**src/rtl/lsu_pkg.sv**
```systemverilog
// lsu_pkg: shared funct3 codes, FSM states and request legality check for the load/store unit
package lsu_pkg;
  localparam logic [2:0] F3_B  = 3'b000;
  localparam logic [2:0] F3_H  = 3'b001;
  localparam logic [2:0] F3_W  = 3'b010;
  localparam logic [2:0] F3_BU = 3'b100;
  localparam logic [2:0] F3_HU = 3'b101;
  typedef enum logic [2:0] {IDLE, READ, WRITE, RESP, ERR} lsu_state_t;
  function automatic logic req_err(input logic write, input logic [2:0] f3, input logic [1:0] a);
    logic bad_f3, mis;
    bad_f3 = write ? (f3[2] || f3 == 3'b011) : (f3 == 3'b011 || f3 == 3'b110 || f3 == 3'b111);
    mis = (f3[1:0] == 2'b01 && a[0]) || (f3[1:0] == 2'b10 && a != 2'b00);
    return bad_f3 || mis;
  endfunction
endpackage

```
**src/rtl/lsu_align.sv**
```systemverilog
// lsu_align: little-endian load extraction/extension and sub-word store merge
module lsu_align import lsu_pkg::*; (
  input  logic [2:0]  i_funct3,
  input  logic [1:0]  i_addr_lo,
  input  logic [31:0] i_old,
  input  logic [31:0] i_wdata,
  output logic [31:0] o_load,
  output logic [31:0] o_store
);
  logic [4:0]  w_sh;
  logic [7:0]  w_byte;
  logic [15:0] w_half;
  assign w_sh   = {i_addr_lo, 3'b000};
  assign w_byte = 8'(i_old >> w_sh);
  assign w_half = i_addr_lo[1] ? i_old[31:16] : i_old[15:0];
  assign o_load = i_funct3 == F3_B  ? {{24{w_byte[7]}}, w_byte} :
                  i_funct3 == F3_BU ? {24'b0, w_byte} :
                  i_funct3 == F3_H  ? {{16{w_half[15]}}, w_half} :
                  i_funct3 == F3_HU ? {16'b0, w_half} : i_old;
  assign o_store = i_funct3 == F3_B ? (i_old & ~(32'hFF << w_sh)) | ({24'b0, i_wdata[7:0]} << w_sh) :
                   i_funct3 == F3_H ? (i_addr_lo[1] ? {i_wdata[15:0], i_old[15:0]} : {i_old[31:16], i_wdata[15:0]}) :
                   i_wdata;
endmodule

```
**src/rtl/load_store_unit.sv**
```systemverilog
// load_store_unit: single-outstanding load/store initiator with read-modify-write for sub-word stores
module load_store_unit import lsu_pkg::*; (
  input  logic        clk,
  input  logic        rst_n,
  input  logic        req_valid,
  output logic        req_ready,
  input  logic        req_write,
  input  logic [2:0]  req_funct3,
  input  logic [31:0] req_addr,
  input  logic [31:0] req_wdata,
  output logic        resp_valid,
  output logic [31:0] resp_rdata,
  output logic        resp_error,
  output logic        mem_read,
  output logic        mem_write,
  output logic [31:0] mem_address,
  output logic [31:0] mem_write_data,
  input  logic [31:0] mem_read_data
);
  lsu_state_t  r_state, w_next;
  logic [31:0] addr_q, wdata_q, merge_q, r_rdata;
  logic [2:0]  funct3_q;
  logic        write_q;
  logic        w_accept;
  logic [31:0] w_old, w_load, w_store;
  assign w_accept = req_valid && r_state == IDLE;
  assign w_old = r_state == READ ? mem_read_data : merge_q;
  lsu_align u_align (
    .i_funct3 (funct3_q),
    .i_addr_lo(addr_q[1:0]),
    .i_old    (w_old),
    .i_wdata  (wdata_q),
    .o_load   (w_load),
    .o_store  (w_store)
  );
  // next-state: errors bypass memory, SW skips the read, loads and SB/SH read first
  always_comb begin
    w_next = r_state;
    unique case (r_state)
      IDLE:    if (req_valid) w_next = req_err(req_write, req_funct3, req_addr[1:0]) ? ERR :
                                       (req_write && req_funct3 == F3_W) ? WRITE : READ;
      READ:    w_next = write_q ? WRITE : RESP;
      WRITE:   w_next = RESP;
      default: w_next = IDLE;
    endcase
  end
  // state register; async reset drops any in-flight write strobe at once
  always_ff @(posedge clk or negedge rst_n) begin
    if (!rst_n) r_state <= IDLE;
    else        r_state <= w_next;
  end
  // request capture, old-word capture for merges, and response data update
  always_ff @(posedge clk or negedge rst_n) begin
    if (!rst_n) begin
      addr_q   <= '0;
      wdata_q  <= '0;
      funct3_q <= '0;
      write_q  <= 1'b0;
      merge_q  <= '0;
      r_rdata  <= '0;
    end else begin
      if (w_accept) begin
        addr_q   <= req_addr;
        wdata_q  <= req_wdata;
        funct3_q <= req_funct3;
        write_q  <= req_write;
        if (w_next == ERR) r_rdata <= '0;
      end
      if (r_state == READ && write_q) merge_q <= mem_read_data;
      if (r_state == READ && !write_q) r_rdata <= w_load;
      if (r_state == WRITE) r_rdata <= '0;
    end
  end
  assign req_ready      = r_state == IDLE;
  assign resp_valid     = r_state == RESP || r_state == ERR;
  assign resp_error     = r_state == ERR;
  assign resp_rdata     = r_rdata;
  assign mem_read       = r_state == READ;
  assign mem_write      = r_state == WRITE;
  assign mem_address    = r_state == IDLE ? 32'b0 : {addr_q[31:2], 2'b00};
  assign mem_write_data = r_state == WRITE ? w_store : 32'b0;
endmodule

```
**config.mk**
```make
export PLATFORM = ihp-sg13g2
export DESIGN_NAME = load_store_unit
export DESIGN_NICKNAME = d
export VERILOG_FILES = /design/src/rtl/lsu_pkg.sv /design/src/rtl/lsu_align.sv /design/src/rtl/load_store_unit.sv
export SDC_FILE = /design/constraint.sdc
export NUM_CORES = 1
export LEC_CHECK = 0
export BUFFER_PORTS_ARGS = -buffer_cell sg13g2_buf_2
export CAP_MARGIN = 20
export CORE_MARGIN = 20
export CORE_UTILIZATION = 40
export DETAILED_ROUTE_END_ITERATION = 12
export PLACE_DENSITY = 0.66
export RECOVER_POWER = 50
export SYNTH_ARGS = -nofsm -noshare
export SYNTH_HDL_FRONTEND = slang
export SYNTH_HIERARCHICAL = 1
export SYNTH_SLANG_ARGS = --single-unit
```
**constraint.sdc**
```tcl
create_clock -name clk -period 2.5 [get_ports clk]
set_input_delay 0.125 -clock clk [delete_from_list [all_inputs] [get_ports clk]]
set_output_delay 0.125 -clock clk [all_outputs]
set_load 0.05 [all_outputs]
```
**ihp-sg13g2_excerpts/config.mk**
```make
# Some lines of ihp-sg13g2/config.mk
# A value set with ?= is a default, which the design's own settings replace.
export DONT_USE_CELLS += \
sg13g2_lgcp_1 \
sg13g2_sighold \
sg13g2_slgcp_1 \
sg13g2_dfrbp_2
export IO_PLACER_V ?= Metal2
export IO_PLACER_H ?= Metal3
export MIN_ROUTING_LAYER    ?= Metal2
export MAX_ROUTING_LAYER    ?= Metal5
```
**ihp-sg13g2_excerpts/tech.lef**
```lef
# Some lines of ihp-sg13g2/lef/sg13g2_tech.lef
LAYER Metal1
  TYPE ROUTING ;
  DIRECTION HORIZONTAL ;
  PITCH 0.42 ;
  WIDTH 0.16 ;
END Metal1
LAYER Metal2
  TYPE ROUTING ;
  DIRECTION VERTICAL ;
  PITCH 0.48 ;
  WIDTH 0.20 ;
END Metal2
LAYER Metal3
  TYPE ROUTING ;
  DIRECTION HORIZONTAL ;
  PITCH 0.42 ;
  WIDTH 0.20 ;
END Metal3
LAYER Metal4
  TYPE ROUTING ;
  DIRECTION VERTICAL ;
  PITCH 0.48 ;
  WIDTH 0.20 ;
END Metal4
LAYER Metal5
  TYPE ROUTING ;
  DIRECTION HORIZONTAL ;
  PITCH 0.42 ;
  WIDTH 0.20 ;
END Metal5
# Some lines of ihp-sg13g2/lef/sg13g2_stdcell.lef
SITE CoreSite
  CLASS CORE ;
  SIZE 0.48 BY 3.78 ;
END CoreSite
```
**ihp-sg13g2_excerpts/setRC.tcl**
```tcl
# Some lines of ihp-sg13g2/setRC.tcl
# Resistance in kohm and capacitance in pF, per um of wire. Final timing uses extracted values instead.
set_layer_rc -layer Metal2 -resistance 2.53519E-03 -capacitance 1.69121E-04
set_layer_rc -layer Metal3 -resistance 1.54329E-03 -capacitance 1.82832E-04
set_layer_rc -layer Metal4 -resistance 6.31424E-04 -capacitance 1.66454E-04
set_layer_rc -layer Metal5 -resistance 6.84051E-04 -capacitance 8.57431E-05
set_wire_rc -signal -resistance 2.07259E-03 -capacitance 1.73072E-04
set_wire_rc -clock -resistance 2.48603E-03 -capacitance 1.44812E-04
```
**ihp-sg13g2_excerpts/cells.lib**
```liberty
/* Excerpt of the cell library that the flow read, with its values unchanged. It holds, for a
   selection of cell families, the type with the most total area after synthesis of the first run.
   It also covers part of the worst setup path after layout of the first run. Delay tables are given
   for some arcs of that path, cut to the rows and columns near its slews and loads. Where several
   tables fit an arc's edges, the slowest sets its delay; tables that set no delay on this path are
   left out. Other cells, attributes and tables are omitted. */
/* ihp-sg13g2/lib/sg13g2_stdcell_typ_1p20V_25C.lib */
library (sg13g2_stdcell_typ_1p20V_25C) {
  delay_model : table_lookup;
  capacitive_load_unit (1,pf);
  leakage_power_unit : "1pW";
  time_unit : "1ns";
  voltage_unit : "1V";
  nom_temperature : 25;
  nom_voltage : 1.2;
  operating_conditions (sg13g2_stdcell_typ_1p20V_25C) {
    process : 1;
    temperature : 25;
    voltage : 1.2;
  }
  lu_table_template (TIMING_DELAY_7x7ds1) {
    variable_1 : input_net_transition;
    variable_2 : total_output_net_capacitance;
  }
  cell (sg13g2_and2_1) {
    area : 9.072;
    cell_leakage_power : 137.61;
    pin (X) {
      direction : "output";
      function : "(A*B)";
      max_capacitance : 0.3;
      timing () {
        related_pin : "A";
        timing_sense : positive_unate;
        timing_type : combinational;
        cell_fall (TIMING_DELAY_7x7ds1) {
          index_1 ("0.0186, 0.0966");
          index_2 ("0.001, 0.0234, 0.039");
          values ( \
            "0.0563805, 0.112298, 0.147222", \
            "0.0899375, 0.147249, 0.182314" \
          );
        }
      }
    }
    pin (A) {
      direction : "input";
      capacitance : 0.00254256;
    }
    pin (B) {
      direction : "input";
      capacitance : 0.00253612;
    }
  }
  cell (sg13g2_buf_2) {
    area : 9.072;
    pin (X) {
      direction : "output";
      function : "A";
      max_capacitance : 0.6;
      timing () {
        related_pin : "A";
        timing_sense : positive_unate;
        timing_type : combinational;
        cell_rise (TIMING_DELAY_7x7ds1) {
          index_1 ("0.0966, 0.174");
          index_2 ("0.001, 0.0468");
          values ( \
            "0.0935084, 0.164723", \
            "0.117733, 0.190429" \
          );
        }
      }
    }
    pin (A) {
      direction : "input";
      capacitance : 0.00261926;
    }
  }
  cell (sg13g2_dfrbpq_1) {
    area : 48.9888;
    cell_leakage_power : 510.516;
    pin (Q) {
      direction : "output";
      function : "IQ";
      max_capacitance : 0.3;
      timing () {
        related_pin : "CLK";
        timing_sense : non_unate;
        timing_type : rising_edge;
        cell_rise (TIMING_DELAY_7x7ds1) {
          index_1 ("0.0186, 0.0966");
          index_2 ("0.001, 0.0234, 0.039");
          values ( \
            "0.156312, 0.221556, 0.264872", \
            "0.193883, 0.259702, 0.303134" \
          );
        }
      }
    }
    pin (CLK) {
      direction : "input";
      capacitance : 0.00276968;
    }
    pin (D) {
      direction : "input";
      capacitance : 0.00141962;
    }
    pin (RESET_B) {
      direction : "input";
      capacitance : 0.00508666;
    }
    ff (IQ,IQN) {
      clear : "RESET_B'";
      clocked_on : "CLK";
      next_state : "D";
    }
  }
  cell (sg13g2_inv_1) {
    area : 5.4432;
    pin (Y) {
      direction : "output";
      function : "!(A)";
      max_capacitance : 0.3;
      timing () {
        related_pin : "A";
        timing_sense : negative_unate;
        timing_type : combinational;
        cell_fall (TIMING_DELAY_7x7ds1) {
          index_1 ("0.0186, 0.0966, 0.174");
          index_2 ("0.001, 0.0234, 0.039");
          values ( \
            "0.0198838, 0.0721482, 0.106608", \
            "0.0396842, 0.11785, 0.155482", \
            "0.0504068, 0.151895, 0.196172" \
          );
        }
      }
    }
    pin (A) {
      direction : "input";
      capacitance : 0.00286745;
    }
  }
  cell (sg13g2_mux2_1) {
    area : 18.144;
    cell_leakage_power : 246.339;
    pin (X) {
      direction : "output";
      function : "(!S*A0)+(S*A1)";
      max_capacitance : 0.3;
      timing () {
        related_pin : "S";
        timing_sense : negative_unate;
        timing_type : combinational;
        when : "(A0 * !A1)";
        cell_fall (TIMING_DELAY_7x7ds1) {
          index_1 ("0.174, 0.3294");
          index_2 ("0.001, 0.0234");
          values ( \
            "0.193266, 0.259153", \
            "0.223782, 0.289763" \
          );
        }
      }
    }
    pin (A0) {
      direction : "input";
      capacitance : 0.00278055;
    }
    pin (A1) {
      direction : "input";
      capacitance : 0.00288461;
    }
    pin (S) {
      direction : "input";
      capacitance : 0.00505031;
    }
  }
  cell (sg13g2_nor3_1) {
    area : 9.072;
    pin (Y) {
      direction : "output";
      function : "!(A+B+C)";
      max_capacitance : 0.3;
      timing () {
        related_pin : "B";
        timing_sense : negative_unate;
        timing_type : combinational;
        cell_rise (TIMING_DELAY_7x7ds1) {
          index_1 ("0.0186, 0.0966");
          index_2 ("0.001, 0.0234, 0.039");
          values ( \
            "0.0713288, 0.270165, 0.406929", \
            "0.0964829, 0.298894, 0.436026" \
          );
        }
      }
    }
    pin (A) {
      direction : "input";
      capacitance : 0.00301098;
    }
    pin (B) {
      direction : "input";
      capacitance : 0.00302226;
    }
    pin (C) {
      direction : "input";
      capacitance : 0.00289876;
    }
  }
}
```
# == Use of the excerpt's cells after synthesis of the first run ==
# synth_cells_by_type
lib_cell,count,area_um2
dfrbpq_1,135,6613.5
mux2_1,235,4263.8
and2_1,66,598.8
inv_1,47,255.8
buf_2,21,190.5
nor3_1,8,72.6
other types (26),219,2432.3
total,731,14427.3

# == Slew, load and delay along the final worst setup path of the first run ==
# Extracted parasitics: loads include the wires, and delays are computed at the effective capacitance, not at the whole load.
# layout_path_start
path_kind,reg2out
launch_clk_at_ns,0.3654
# layout_arcs
lib_cell,arc,edges,wire_delay_in_ns,in_slew_ns,load_cap_pF,arc_delay_ns,t_out_ns
dfrbpq_1,CLK -> Q,rise -> rise,0.0000,0.0234,0.0231,0.2228,0.5882
inv_1,A -> Y,rise -> fall,0.0001,0.0999,0.0067,0.0603,0.6486
nor3_1,B -> Y,fall -> rise,0.0000,0.0406,0.0044,0.1092,0.7578
buf_2,A -> X,rise -> rise,0.0000,0.1004,0.0422,0.1579,0.9158
buf_1,A -> X,rise -> rise,0.0014,0.0955,0.0345,0.1795,1.0967
buf_1,A -> X,rise -> rise,0.0008,0.1464,0.0499,0.2368,1.3342
mux2_1,S -> X,rise -> fall,0.0007,0.2082,0.0226,0.2634,1.5984
mux2_1,A0 -> X,fall -> fall,0.0001,0.0930,0.0039,0.1372,1.7356
mux2_1,A0 -> X,fall -> fall,0.0000,0.0410,0.0040,0.1164,1.8521
mux2_1,A0 -> X,fall -> fall,0.0000,0.0377,0.0068,0.1242,1.9763
and2_1,A -> X,fall -> fall,0.0001,0.0447,0.0072,0.0833,2.0596
buf_2,A -> X,fall -> fall,0.0001,0.0348,0.0528,0.1365,2.1962
# layout_capture
arrival_ns,2.1971
required_time_ns,2.3750
setup_slack_ns,0.1779

==> out/qor.json, run 1 <==
{
  "clock_tree_root_buffer_cell": {"value": "buf_8"},
  "vias": {"value": 6707},
  "grt_start_max_net_pins": {"value": 17},
  "finalWirelength": {"value": 36600, "unit": "um"},
  "status": {"value": "finished with violations"},
  "n_antenna_cell": {"value": 0},
  "clk_pin_slew_worst_paths": {"value": 0.02, "unit": "ns"},
  "cts_sinks": {"value": 135},
  "max-cap-violations": {"value": 0},
  "clock_tree.buffer_depth": {"value": 3},
  "detailed_place_hpwl": {"value": 28500, "unit": "um"},
  "die_w": {"value": 230, "unit": "um"},
  "cts.htree.levels": {"value": 5},
  "ys_types": {"value": 32},
  "ir_drop": {"value": 0.00727, "unit": "V"},
  "critPathKind": {"value": "register to output pin"},
  "power.leakage": {"value": 1150, "unit": "nW"},
  "final_routed_wire_length_divided_by_cell_count": {"value": 32.4, "unit": "um"},
  "synth.ff_latch_count": {"value": 135},
  "worstSetupStartpointType": {"value": "register"},
  "drv_fanout": {"value": 1},
  "antenna_violating_nets_post_route": {"value": 0},
  "max-slew-margin-rel": {"value": 69.5, "unit": "%"},
  "first_pass_grt_wire_length": {"value": 53300, "unit": "um"},
  "mappedNetlistArea": {"value": 14400, "unit": "sq um"},
  "globalplace.congestion": {"value": 0.548},
  "nets": {"value": 1228},
  "drcViolationCount": {"value": 0},
  "drt_pass1_iterations": {"value": 4},
  "die_h": {"value": 230, "unit": "um"},
  "timing.reg2reg.worst_path_depth": {"value": 11},
  "timing.hold.worst.class": {"value": "primary input to register"},
  "globalRoute.totalOverflow": {"value": 0},
  "whs_path_depth": {"value": 4},
  "layout_commonest_cell": {"value": "mux2_1"},
  "layout.cells.most_common_list": {"value": "mux2_1 (235), buf_2 (167), dfrbpq_1 (135)"},
  "fin_tns_setup": {"value": 0, "unit": "ns"},
  "die_area": {"value": 52900, "unit": "sq um"},
  "max_slew.worst_pin.slew": {"value": 0.764, "unit": "ns"},
  "violations_in_the_final_reports": {"value": "max-fanout violations"},
  "rsz0062_at_grt": {"value": "false"},
  "holdWs": {"value": 0.0345, "unit": "ns"},
  "tap_cells": {"value": 0},
  "synth.yosys.seq_area_share": {"value": 45.8, "unit": "%"},
  "cts-buffers-inserted": {"value": 49},
  "drive_above_1_share": {"value": 22.3, "unit": "%"},
  "floorplan.io_pins": {"value": 204},
  "yosys_warnings": {"value": 4},
  "grt_util_all_layers": {"value": 9.09, "unit": "%"},
  "finalMaxSlewViolations": {"value": 0},
  "post_cts_sizing": {"value": 0},
  "avgViaCountPerCell": {"value": 5.94},
  "max_clock_freq": {"value": 431, "unit": "MHz"},
  "finClkSkew": {"value": 0.00669, "unit": "ns"},
  "num_rows": {"value": 49},
  "final.period_utilization": {"value": 92.9, "unit": "%"},
  "clk-insertion-delay-late": {"value": 0.37, "unit": "ns"},
  "setup_viol": {"value": 0},
  "initial_core_util": {"value": 41.1, "unit": "%"},
  "drt_first_iter_violations": {"value": 322},
  "power.density": {"value": 708, "unit": "nW/um^2"},
  "grt_pass1_vias": {"value": 7177},
  "postSynthCellCount": {"value": 731},
  "cp-end-kind": {"value": "output pin"},
  "critical_path_required": {"value": 2.38, "unit": "ns"},
  "io_buffers": {"value": 201},
  "synthToLayoutAreaGrowth": {"value": 34.9, "unit": "%"},
  "antenna_found_initial": {"value": 0},
  "critPathArrivalTime": {"value": 2.20, "unit": "ns"},
  "total_setup_buffers_inserted_after_cts": {"value": 0},
  "mean_cell_area_of_the_mapped_netlist": {"value": 19.7, "unit": "sq um"},
  "cts-hold-fix-buffers": {"value": 100},
  "core_area": {"value": 35100, "unit": "sq um"},
  "cp_max_fo": {"value": 8},
  "clock_tree_from_tritoncts": {"value": "done"},
  "hold_viol_final": {"value": 0},
  "layout_min_cycle_time": {"value": 2.32, "unit": "ns"}
}
## stage by stage
| stage | worst slack [ns] | area, sq um | cells | utilization, % | power (mW) |
|---|---|---|---|---|---|
| after floorplan | 0.542 | 14400 | 732 | - | 9.37 |
| after global placement | 0.581 | 16300 | 973 | 46.5 | 11.0 |
| after detailed placement | 0.560 | 16300 | 973 | 46.5 | 11.0 |
| after CTS | 0.143 | 19500 | 1129 | 55.6 | 13.8 |
| after global routing | 0.00463 | 19500 | 1130 | 55.4 | 14.4 |
| final | 0.178 | 19500 | 1130 | 55.4 | 13.8 |
## cell type report
cell class                      count  area (sq um)
Fill cell                        1850         15700
Multi-Input combinational cell    488          6900
Sequential cell                   135          6610
Timing Repair Buffer              402          4140
Clock buffer                       49          1500
Inverter                           47           256
Clock inverter                      7          38.1
Tie cell                            2          14.5
## power by group
group          internal [mW]  total, mW  switching [mW]
clock network           1.90       2.69           0.791
registers               4.29       4.76           0.469
logic                   2.76       6.33            3.57
## state kept, by name, indices dropped and copies added, names as in the netlist
| name | count |
|---|---|
| resp_rdata | 32 |
| write_q | 1 |
| addr_q | 32 |
| r_state | 3 |
| wdata_q | 32 |
| funct3_q | 3 |
| merge_q | 32 |
## cell usage after synthesis
| cell type | count | share of area, % |
|---|---|---|
| a21o_1 | 14 | 1.2 |
| a21oi_1 | 1 | 0.063 |
| a221oi_1 | 3 | 0.30 |
| a22oi_1 | 22 | 1.7 |
| and2_1 | 66 | 4.2 |
| buf_1 | 23 | 1.2 |
| buf_2 | 21 | 1.3 |
| buf_4 | 10 | 1.0 |
| buf_8 | 6 | 0.98 |
| dfrbpq_1 | 135 | 46 |
| inv_1 | 47 | 1.8 |
| mux2_1 | 235 | 30 |
| mux4_1 | 2 | 0.53 |
| nand2_1 | 44 | 2.2 |
| nand2_2 | 3 | 0.23 |
| nand2b_1 | 6 | 0.38 |
| nand2b_2 | 1 | 0.10 |
| nand3_1 | 2 | 0.13 |
| nand3b_1 | 2 | 0.18 |
| nor2_1 | 4 | 0.20 |
| nor2_2 | 1 | 0.075 |
| nor2b_1 | 10 | 0.63 |
| nor2b_2 | 1 | 0.088 |
| nor3_1 | 8 | 0.50 |
| nor3_2 | 29 | 3.3 |
| nor4_1 | 1 | 0.075 |
| nor4_2 | 2 | 0.30 |
| o21ai_1 | 28 | 1.8 |
| or2_1 | 1 | 0.063 |
| or3_1 | 1 | 0.088 |
| or4_1 | 1 | 0.10 |
| tielo | 1 | 0.050 |
## worst max-delay path: stages (launching register included)
cell      delay, ns
dfrbpq_1       0.22
inv_1          0.06
nor3_1         0.11
buf_2          0.16
buf_1          0.18
buf_1          0.24
mux2_1         0.26
mux2_1         0.14
mux2_1         0.12
mux2_1         0.12
and2_1         0.08
buf_2          0.14
## cell families (layout without fill, tap and decap cells)
| group | Yosys count | in the layout | synth area share [%] |
|---|---|---|---|
| muxes | 237 | 237 | 30.1 |
| and+or+nand+nor | 183 | 183 | 12.8 |
| DFF | 135 | 135 | 45.8 |
| buffers and inverters | 107 | 505 | 6.24 |
| AOI/OAI and AO/OA | 68 | 68 | 5.01 |
| other | 1 | 2 | 0.0503 |
## layer usage
| metal | GRT usage (%) | vias to the layer above | wire length [um] |
|---|---|---|---|
| Metal1 | - | 3429 | - |
| Metal2 | 21.9 | 3118 | 18900 |
| Metal3 | 15.1 | 156 | 16600 |
| Metal4 | 0.100 | 4 | 1090 |
| Metal5 | 0 | - | 29 |
## final timing paths
kind	startpoint	end	slack [ns]
setup / recovery	r_state[0]$_DFF_PN0_	mem_write_data[17]	0.18
hold / removal	req_valid	r_state[1]$_DFF_PN0_	0.03
setup reg to reg	r_state[0]$_DFF_PN0_	resp_rdata[11]$_DFFE_PN0P_	0.55
hold reg to reg	addr_q[8]$_DFFE_PN0P_	addr_q[8]$_DFFE_PN0P_	0.31
max in group asynchronous	rst_n	addr_q[14]$_DFFE_PN0P_	1.30
min in group asynchronous	rst_n	addr_q[25]$_DFFE_PN0P_	0.47
Power figures use the tool's default switching activity.
==> run 2: changes to the inputs <==
--- a/config.mk
+++ b/config.mk
@@ -11,7 +11,6 @@
 export CORE_UTILIZATION = 40
 export DETAILED_ROUTE_END_ITERATION = 12
 export PLACE_DENSITY = 0.66
-export RECOVER_POWER = 50
 export SYNTH_ARGS = -nofsm -noshare
 export SYNTH_HDL_FRONTEND = slang
 export SYNTH_HIERARCHICAL = 1
==> out/qor.json, run 2 (synthesis results as in run 1) <==
{
  "timing.hold.worst.class": {"value": "primary input to register"},
  "drv_fanout": {"value": 1},
  "num_rows": {"value": 49},
  "total_power": {"value": 13.8, "unit": "mW"},
  "reg2reg_slack": {"value": 0.55, "unit": "ns"},
  "max_slew.worst_pin.slew": {"value": 0.658, "unit": "ns"},
  "cts-buffers-inserted": {"value": 49},
  "clk_pin_slew_worst_paths": {"value": 0.02, "unit": "ns"},
  "setup_viol": {"value": 0},
  "finClkSkew": {"value": 0.00647, "unit": "ns"},
  "avgViaCountPerCell": {"value": 5.92},
  "status": {"value": "finished with violations"},
  "drive_above_1_share": {"value": 25.7, "unit": "%"},
  "vias": {"value": 6688},
  "postPlaceCellArea": {"value": 16300, "unit": "sq um"},
  "timing.critical_path.to": {"value": "mem_write_data[17]"},
  "tap_cells": {"value": 0},
  "power.leakage": {"value": 1150, "unit": "nW"},
  "synthToLayoutAreaGrowth": {"value": 35.4, "unit": "%"},
  "routed-wl-metal4": {"value": 1250, "unit": "um"},
  "final.setup.worst_slack": {"value": 0.176, "unit": "ns"},
  "path_depth": {"value": 11},
  "crit_path_cell_trace": {"value": "inv_1 -> nor3_1 -> buf_2 -> buf_1 -> buf_1 -> mux2_1 -> mux2_1 -> mux2_1 -> mux2_1 -> and2_1 -> buf_2"},
  "timing.rr.start": {"value": "r_state[0]$_DFF_PN0_"},
  "antenna_violating_nets_post_route": {"value": 0},
  "antenna_found_initial": {"value": 0},
  "max_clock_freq": {"value": 430, "unit": "MHz"},
  "cts.htree.levels": {"value": 5},
  "globalRoute.totalOverflow": {"value": 0},
  "die_area": {"value": 52900, "unit": "sq um"},
  "critical_path_required": {"value": 2.38, "unit": "ns"},
  "num-fill-cells": {"value": 1838},
  "cp-end-kind": {"value": "output pin"},
  "globalplace.congestion": {"value": 0.548},
  "crit_top_cell": {"value": "mux2_1"},
  "layout.cells.most_common_list": {"value": "mux2_1 (235), buf_2 (204), dfrbpq_1 (135)"},
  "rsz0062_at_grt": {"value": "false"},
  "core_area": {"value": 35100, "unit": "sq um"},
  "clk-insertion-delay-late": {"value": 0.37, "unit": "ns"},
  "metal3_length": {"value": 16700, "unit": "um"},
  "max-cap-violations": {"value": 0},
  "max_stage_delay": {"value": 0.26, "unit": "ns"},
  "nets": {"value": 1228},
  "post-route-util": {"value": 55.6, "unit": "%"},
  "cts_sinks": {"value": 135},
  "layout_commonest_cell": {"value": "mux2_1"},
  "placement.setup.worst_slack": {"value": 0.560, "unit": "ns"},
  "drt_pass1_iterations": {"value": 4},
  "fin_tns_setup": {"value": 0, "unit": "ns"},
  "instances_no_fill": {"value": 1130},
  "worst_path_max_delay_cell": {"value": "mux2_1"},
  "finalMaxSlewViolations": {"value": 0},
  "grt_start_max_net_pins": {"value": 17},
  "drcViolationCount": {"value": 0},
  "worst-path-buf-inv": {"value": 5},
  "critPathKind": {"value": "register to output pin"},
  "metal2_routed_length": {"value": 18700, "unit": "um"},
  "n_antenna_cell": {"value": 0},
  "grt_util_all_layers": {"value": 9.09, "unit": "%"},
  "final_area": {"value": 19500, "unit": "sq um"},
  "post_cts_sizing": {"value": 0},
  "finalWirelength": {"value": 36700, "unit": "um"},
  "hold_viol_final": {"value": 0},
  "drt_first_iter_violations": {"value": 344},
  "layout_min_cycle_time": {"value": 2.32, "unit": "ns"},
  "holdWs": {"value": 0.0334, "unit": "ns"},
  "io_buffers": {"value": 201},
  "timing.reg2reg.worst_path_depth": {"value": 11},
  "die_w": {"value": 230, "unit": "um"},
  "final_routed_wire_length_divided_by_cell_count": {"value": 32.5, "unit": "um"},
  "cp_max_fo": {"value": 8},
  "max-slew-margin-rel": {"value": 73.8, "unit": "%"},
  "power.density": {"value": 708, "unit": "nW/um^2"},
  "detailed_place_hpwl": {"value": 28500, "unit": "um"},
  "violations_in_the_final_reports": {"value": "max-fanout violations"},
  "worstSetupStartpointType": {"value": "register"},
  "grt_pass1_vias": {"value": 7177},
  "clock_tree_root_buffer_cell": {"value": "buf_8"},
  "clock_tree.buffer_depth": {"value": 3},
  "total_setup_buffers_inserted_after_cts": {"value": 0},
  "clock_tree_from_tritoncts": {"value": "done"},
  "first_pass_grt_wire_length": {"value": 53300, "unit": "um"},
  "die_h": {"value": 230, "unit": "um"},
  "initial_core_util": {"value": 41.1, "unit": "%"},
  "final.period_utilization": {"value": 93.0, "unit": "%"},
  "crit_start": {"value": "r_state[0]$_DFF_PN0_"},
  "ir_drop": {"value": 0.00733, "unit": "V"},
  "rr_endpoint": {"value": "resp_rdata[12]$_DFFE_PN0P_"},
  "critPathArrivalTime": {"value": 2.20, "unit": "ns"},
  "floorplan.io_pins": {"value": 204},
  "crit_family": {"value": "buffers and inverters"},
  "cell_count_post_placement": {"value": 973}
}
-- run 2: how the worst min path moves through the flow --
| stage | end | cells past startpoint | from | slack (ns) |
|---|---|---|---|---|
| floorplan | addr_q[0]$_DFFE_PN0P_ | 0 | rst_n | 0.22 |
| global placement | addr_q[17]$_DFFE_PN0P_ | 1 | addr_q[17]$_DFFE_PN0P_ | 0.31 |
| detailed placement | addr_q[30]$_DFFE_PN0P_ | 1 | addr_q[30]$_DFFE_PN0P_ | 0.31 |
| CTS | wdata_q[6]$_DFFE_PN0P_ | 1 | rst_n | 0.009 |
| global route | r_state[1]$_DFF_PN0_ | 4 | req_valid | 0.01 |
| finish | r_state[1]$_DFF_PN0_ | 4 | req_valid | 0.03 |
-- run 2: layout make-up --
type,count,area [sq um],share of cell area [%]
multi-input combinational,488,6910,35.4
sequential,135,6610,33.9
clock buffer,49,1500,7.70
inverter,47,256,1.31
timing repair buffer,402,4200,21.5
clock inverter,7,38.1,0.195
tie,2,14.5,0.0743
-- run 2: power by group --
group | switching, mW | internal [mW] | total (mW)
Clock | 0.792 | 1.90 | 2.70
Sequential | 0.473 | 4.29 | 4.76
Combinational | 3.57 | 2.79 | 6.37
Total | 4.84 | 8.98 | 13.8
-- run 2: repair_timing --
item	CTS	global route
endpoints found under the setup margin	0	0
hold buffers	100	1
hold endpoints to repair	100	3
-- run 2: layer usage --
| layer | global-route usage [%] | share of wire (%) | vias to the layer above |
|---|---|---|---|
| Metal1 | - | - | 3428 |
| Metal2 | 21.9 | 51 | 3085 |
| Metal3 | 15.1 | 46 | 169 |
| Metal4 | 0.100 | 3.4 | 6 |
| Metal5 | 0 | 0.082 | - |
-- run 2: tightest hold or removal path: stages --
cell and delay [ns]:
buf_2 0.08, nand3b_1 0.05, o21ai_1 0.05, and2_1 0.06
==> run 3: changes to the inputs <==
--- a/config.mk
+++ b/config.mk
@@ -5,6 +5,7 @@
 export SDC_FILE = /design/constraint.sdc
 export NUM_CORES = 1
 export LEC_CHECK = 0
+export ABC_AREA = 1
 export BUFFER_PORTS_ARGS = -buffer_cell sg13g2_buf_2
 export CAP_MARGIN = 20
 export CORE_MARGIN = 20
==> out/qor.json, run 3 <==
{
  "metal2_routed_length": {"value": 20200, "unit": "um"},
  "hold_viol_final": {"value": 0},
  "violations_in_the_final_reports": {"value": "max-fanout violations"},
  "crit_family": {"value": "simple AND/OR/NAND/NOR gates"},
  "final_routed_wire_length_divided_by_cell_count": {"value": 27.8, "unit": "um"},
  "critPathArrivalTime": {"value": 2.19, "unit": "ns"},
  "floorplan.io_pins": {"value": 204},
  "num_rows": {"value": 49},
  "metal3_length": {"value": 16700, "unit": "um"},
  "drcViolationCount": {"value": 0},
  "max_clock_freq": {"value": 431, "unit": "MHz"},
  "grt_start_max_net_pins": {"value": 17},
  "max-slew-margin-rel": {"value": 80.1, "unit": "%"},
  "die_w": {"value": 230, "unit": "um"},
  "synth.yosys.seq_area_share": {"value": 45.8, "unit": "%"},
  "post_cts_sizing": {"value": 0},
  "max-cap-violations": {"value": 0},
  "placement.setup.worst_slack": {"value": 0.518, "unit": "ns"},
  "synthTopCellsByCount": {"value": "nand2_1 (250), dfrbpq_1 (135), o21ai_1 (124), nand3_1 (93), inv_1 (84)"},
  "drive_above_1_share": {"value": 18.9, "unit": "%"},
  "vias": {"value": 8207},
  "rsz0062_at_grt": {"value": "false"},
  "power.density": {"value": 694, "unit": "nW/um^2"},
  "grt_pass1_vias": {"value": 8368},
  "final.setup.worst_slack": {"value": 0.181, "unit": "ns"},
  "cts.htree.levels": {"value": 5},
  "crit_path_cell_trace": {"value": "inv_4 -> nand3_1 -> buf_1 -> buf_1 -> o21ai_1 -> nand3b_1 -> nand3_1 -> nand2_1 -> nor2b_1 -> buf_2"},
  "first_pass_grt_wire_length": {"value": 58100, "unit": "um"},
  "cts_sinks": {"value": 135},
  "cts-buffers-inserted": {"value": 49},
  "synth_top_area_share": {"value": 45.8, "unit": "%"},
  "worst_path_max_delay_cell": {"value": "o21ai_1"},
  "finClkSkew": {"value": 0.0113, "unit": "ns"},
  "clock_tree.buffer_depth": {"value": 3},
  "worst-path-buf-inv": {"value": 4},
  "avgViaCountPerCell": {"value": 5.82},
  "globalRoute.totalOverflow": {"value": 0},
  "setup_viol": {"value": 0},
  "synthToLayoutAreaGrowth": {"value": 35.4, "unit": "%"},
  "max_stage_delay": {"value": 0.33, "unit": "ns"},
  "postSynthCellCount": {"value": 995},
  "io_buffers": {"value": 201},
  "layout.cells.most_common_list": {"value": "nand2_1 (250), buf_2 (205), dfrbpq_1 (135)"},
  "yosys_warnings": {"value": 4},
  "ir_drop": {"value": 0.0162, "unit": "V"},
  "detailed_place_hpwl": {"value": 30200, "unit": "um"},
  "core_area": {"value": 35100, "unit": "sq um"},
  "synth.top_cells.by_area": {"value": "dfrbpq_1 (46%), nand2_1 (13%), mux2_1 (8.0%)"},
  "die_h": {"value": 230, "unit": "um"},
  "globalplace.congestion": {"value": 0.539},
  "grt_util_all_layers": {"value": 9.73, "unit": "%"},
  "holdWs": {"value": 0.0394, "unit": "ns"},
  "postPlaceCellArea": {"value": 16300, "unit": "sq um"},
  "status": {"value": "finished with violations"},
  "synth.ff_latch_count": {"value": 135},
  "post-route-util": {"value": 55.7, "unit": "%"},
  "cp-end-kind": {"value": "output pin"},
  "fin_tns_setup": {"value": 0, "unit": "ns"},
  "final.period_utilization": {"value": 92.7, "unit": "%"},
  "power.leakage": {"value": 1120, "unit": "nW"},
  "antenna_violating_nets_post_route": {"value": 0},
  "netlist.top_cell.by_area": {"value": "dfrbpq_1"},
  "post-synth-top-count-cell": {"value": "nand2_1"},
  "clk_pin_slew_worst_paths": {"value": 0.03, "unit": "ns"},
  "num-fill-cells": {"value": 1945},
  "tap_cells": {"value": 0},
  "ys_types": {"value": 24},
  "layout_commonest_cell": {"value": "nand2_1"},
  "final_area": {"value": 19600, "unit": "sq um"},
  "critical_path_required": {"value": 2.38, "unit": "ns"},
  "routed-wl-metal4": {"value": 2210, "unit": "um"},
  "initial_core_util": {"value": 41.1, "unit": "%"},
  "nets": {"value": 1508},
  "mean_cell_area_of_the_mapped_netlist": {"value": 14.5, "unit": "sq um"},
  "clock_tree_from_tritoncts": {"value": "done"},
  "die_area": {"value": 52900, "unit": "sq um"},
  "cp_max_fo": {"value": 8},
  "ys_dominant_reg_cell": {"value": "dfrbpq_1"},
  "antenna_found_initial": {"value": 0},
  "timing.hold.worst.class": {"value": "primary input to register"},
  "reg2reg_slack": {"value": 0.58, "unit": "ns"},
  "finalMaxSlewViolations": {"value": 0},
  "n_antenna_cell": {"value": 0},
  "clock_tree_root_buffer_cell": {"value": "buf_8"},
  "clk-insertion-delay-late": {"value": 0.37, "unit": "ns"},
  "worstSetupStartpointType": {"value": "register"},
  "drt_first_iter_violations": {"value": 443},
  "finalWirelength": {"value": 39100, "unit": "um"},
  "layout_min_cycle_time": {"value": 2.32, "unit": "ns"},
  "mappedNetlistArea": {"value": 14400, "unit": "sq um"},
  "max_slew.worst_pin.slew": {"value": 0.498, "unit": "ns"},
  "drt_pass1_iterations": {"value": 5},
  "critPathKind": {"value": "register to output pin"},
  "drv_fanout": {"value": 1}
}
[run 3: changes by cell type in the layout (fill, tap and decap cells not counted), sizes merged, moves of 33 or more]
cell	before	now
nand3	2	93
nand2	47	253
nor3	37	4
inv	54	95
mux2	235	64
nor2b	11	64
and2	66	0
o21ai	28	124
[run 3: per-stage QoR]
step,total power [mW],std cells
after global placement,10.7,1248
after detailed placement,10.7,1248
after global routing,14.3,1410
after floorplan,9.05,996
final,13.6,1410
after CTS,13.5,1404
[run 3: final timing paths]
| path | depth (start not counted) | endpoint | from |
|---|---|---|---|
| setup / recovery | 10 | mem_write_data[11] | r_state[2]$_DFF_PN0_ |
| hold / removal | 5 | r_state[1]$_DFF_PN0_ | req_valid |
| setup reg to reg | 13 | resp_rdata[0]$_DFFE_PN0P_ | r_state[2]$_DFF_PN0_ |
| hold reg to reg | 2 | merge_q[3]$_DFFE_PN0P_ | merge_q[3]$_DFFE_PN0P_ |
| max in group asynchronous | 4 | wdata_q[31]$_DFFE_PN0P_ | rst_n |
| min in group asynchronous | 2 | addr_q[27]$_DFFE_PN0P_ | rst_n |
[run 3: tightest hold or removal path: cells and delay by family]
family | cells | cell delay, ns
compound gates | 1 | 0.06
buf+inv | 2 | 0.11
simple gates | 2 | 0.09
[run 3: kinds of logic (layout without fill, tap and decap cells)]
| group | count (synthesis) | count (layout) | synth area share, % |
|---|---|---|---|
| other | 1 | 2 | 0.0503 |
| AND/OR/NAND/NOR | 474 | 474 | 26.6 |
| flip-flops | 135 | 135 | 45.8 |
| multiplexers | 64 | 64 | 8.04 |
| buffers and inverters | 155 | 569 | 8.91 |
| AO/OA/AOI/OAI | 166 | 166 | 10.6 |
[run 3: timing repair]
action | CTS | global route
setup endpoints to repair | 0 | 4
hold buffers | 100 | 0
hold endpoints to repair | 100 | 0
setup buffers | 0 | 6
[run 3: power by group]
group	switching [mW]	total, mW	internal (mW)
logic	3.95	6.12	2.17
registers	0.420	4.78	4.36
clock network	0.771	2.67	1.90
total	5.14	13.6	8.43
[run 3: final cells by class]
cell class / instances / area [sq um] / share of cell area, %
timing repair buffer: 425 / 4360 / 22.3
multi-input combinational: 704 / 6530 / 33.4
tie: 2 / 14.5 / 0.0742
sequential: 135 / 6610 / 33.8
clock buffer: 49 / 1500 / 7.69
clock inverter: 7 / 38.1 / 0.195
inverter: 88 / 490 / 2.51
[run 3: routing by layer]
metal   vias up  GRT usage [%]  part of all wire (%)
Metal1     4157              -                     -
Metal2     3739           24.4                    51
Metal5        -              0                  0.13
Metal4        6          0.467                   5.6
Metal3      305           15.1                    43
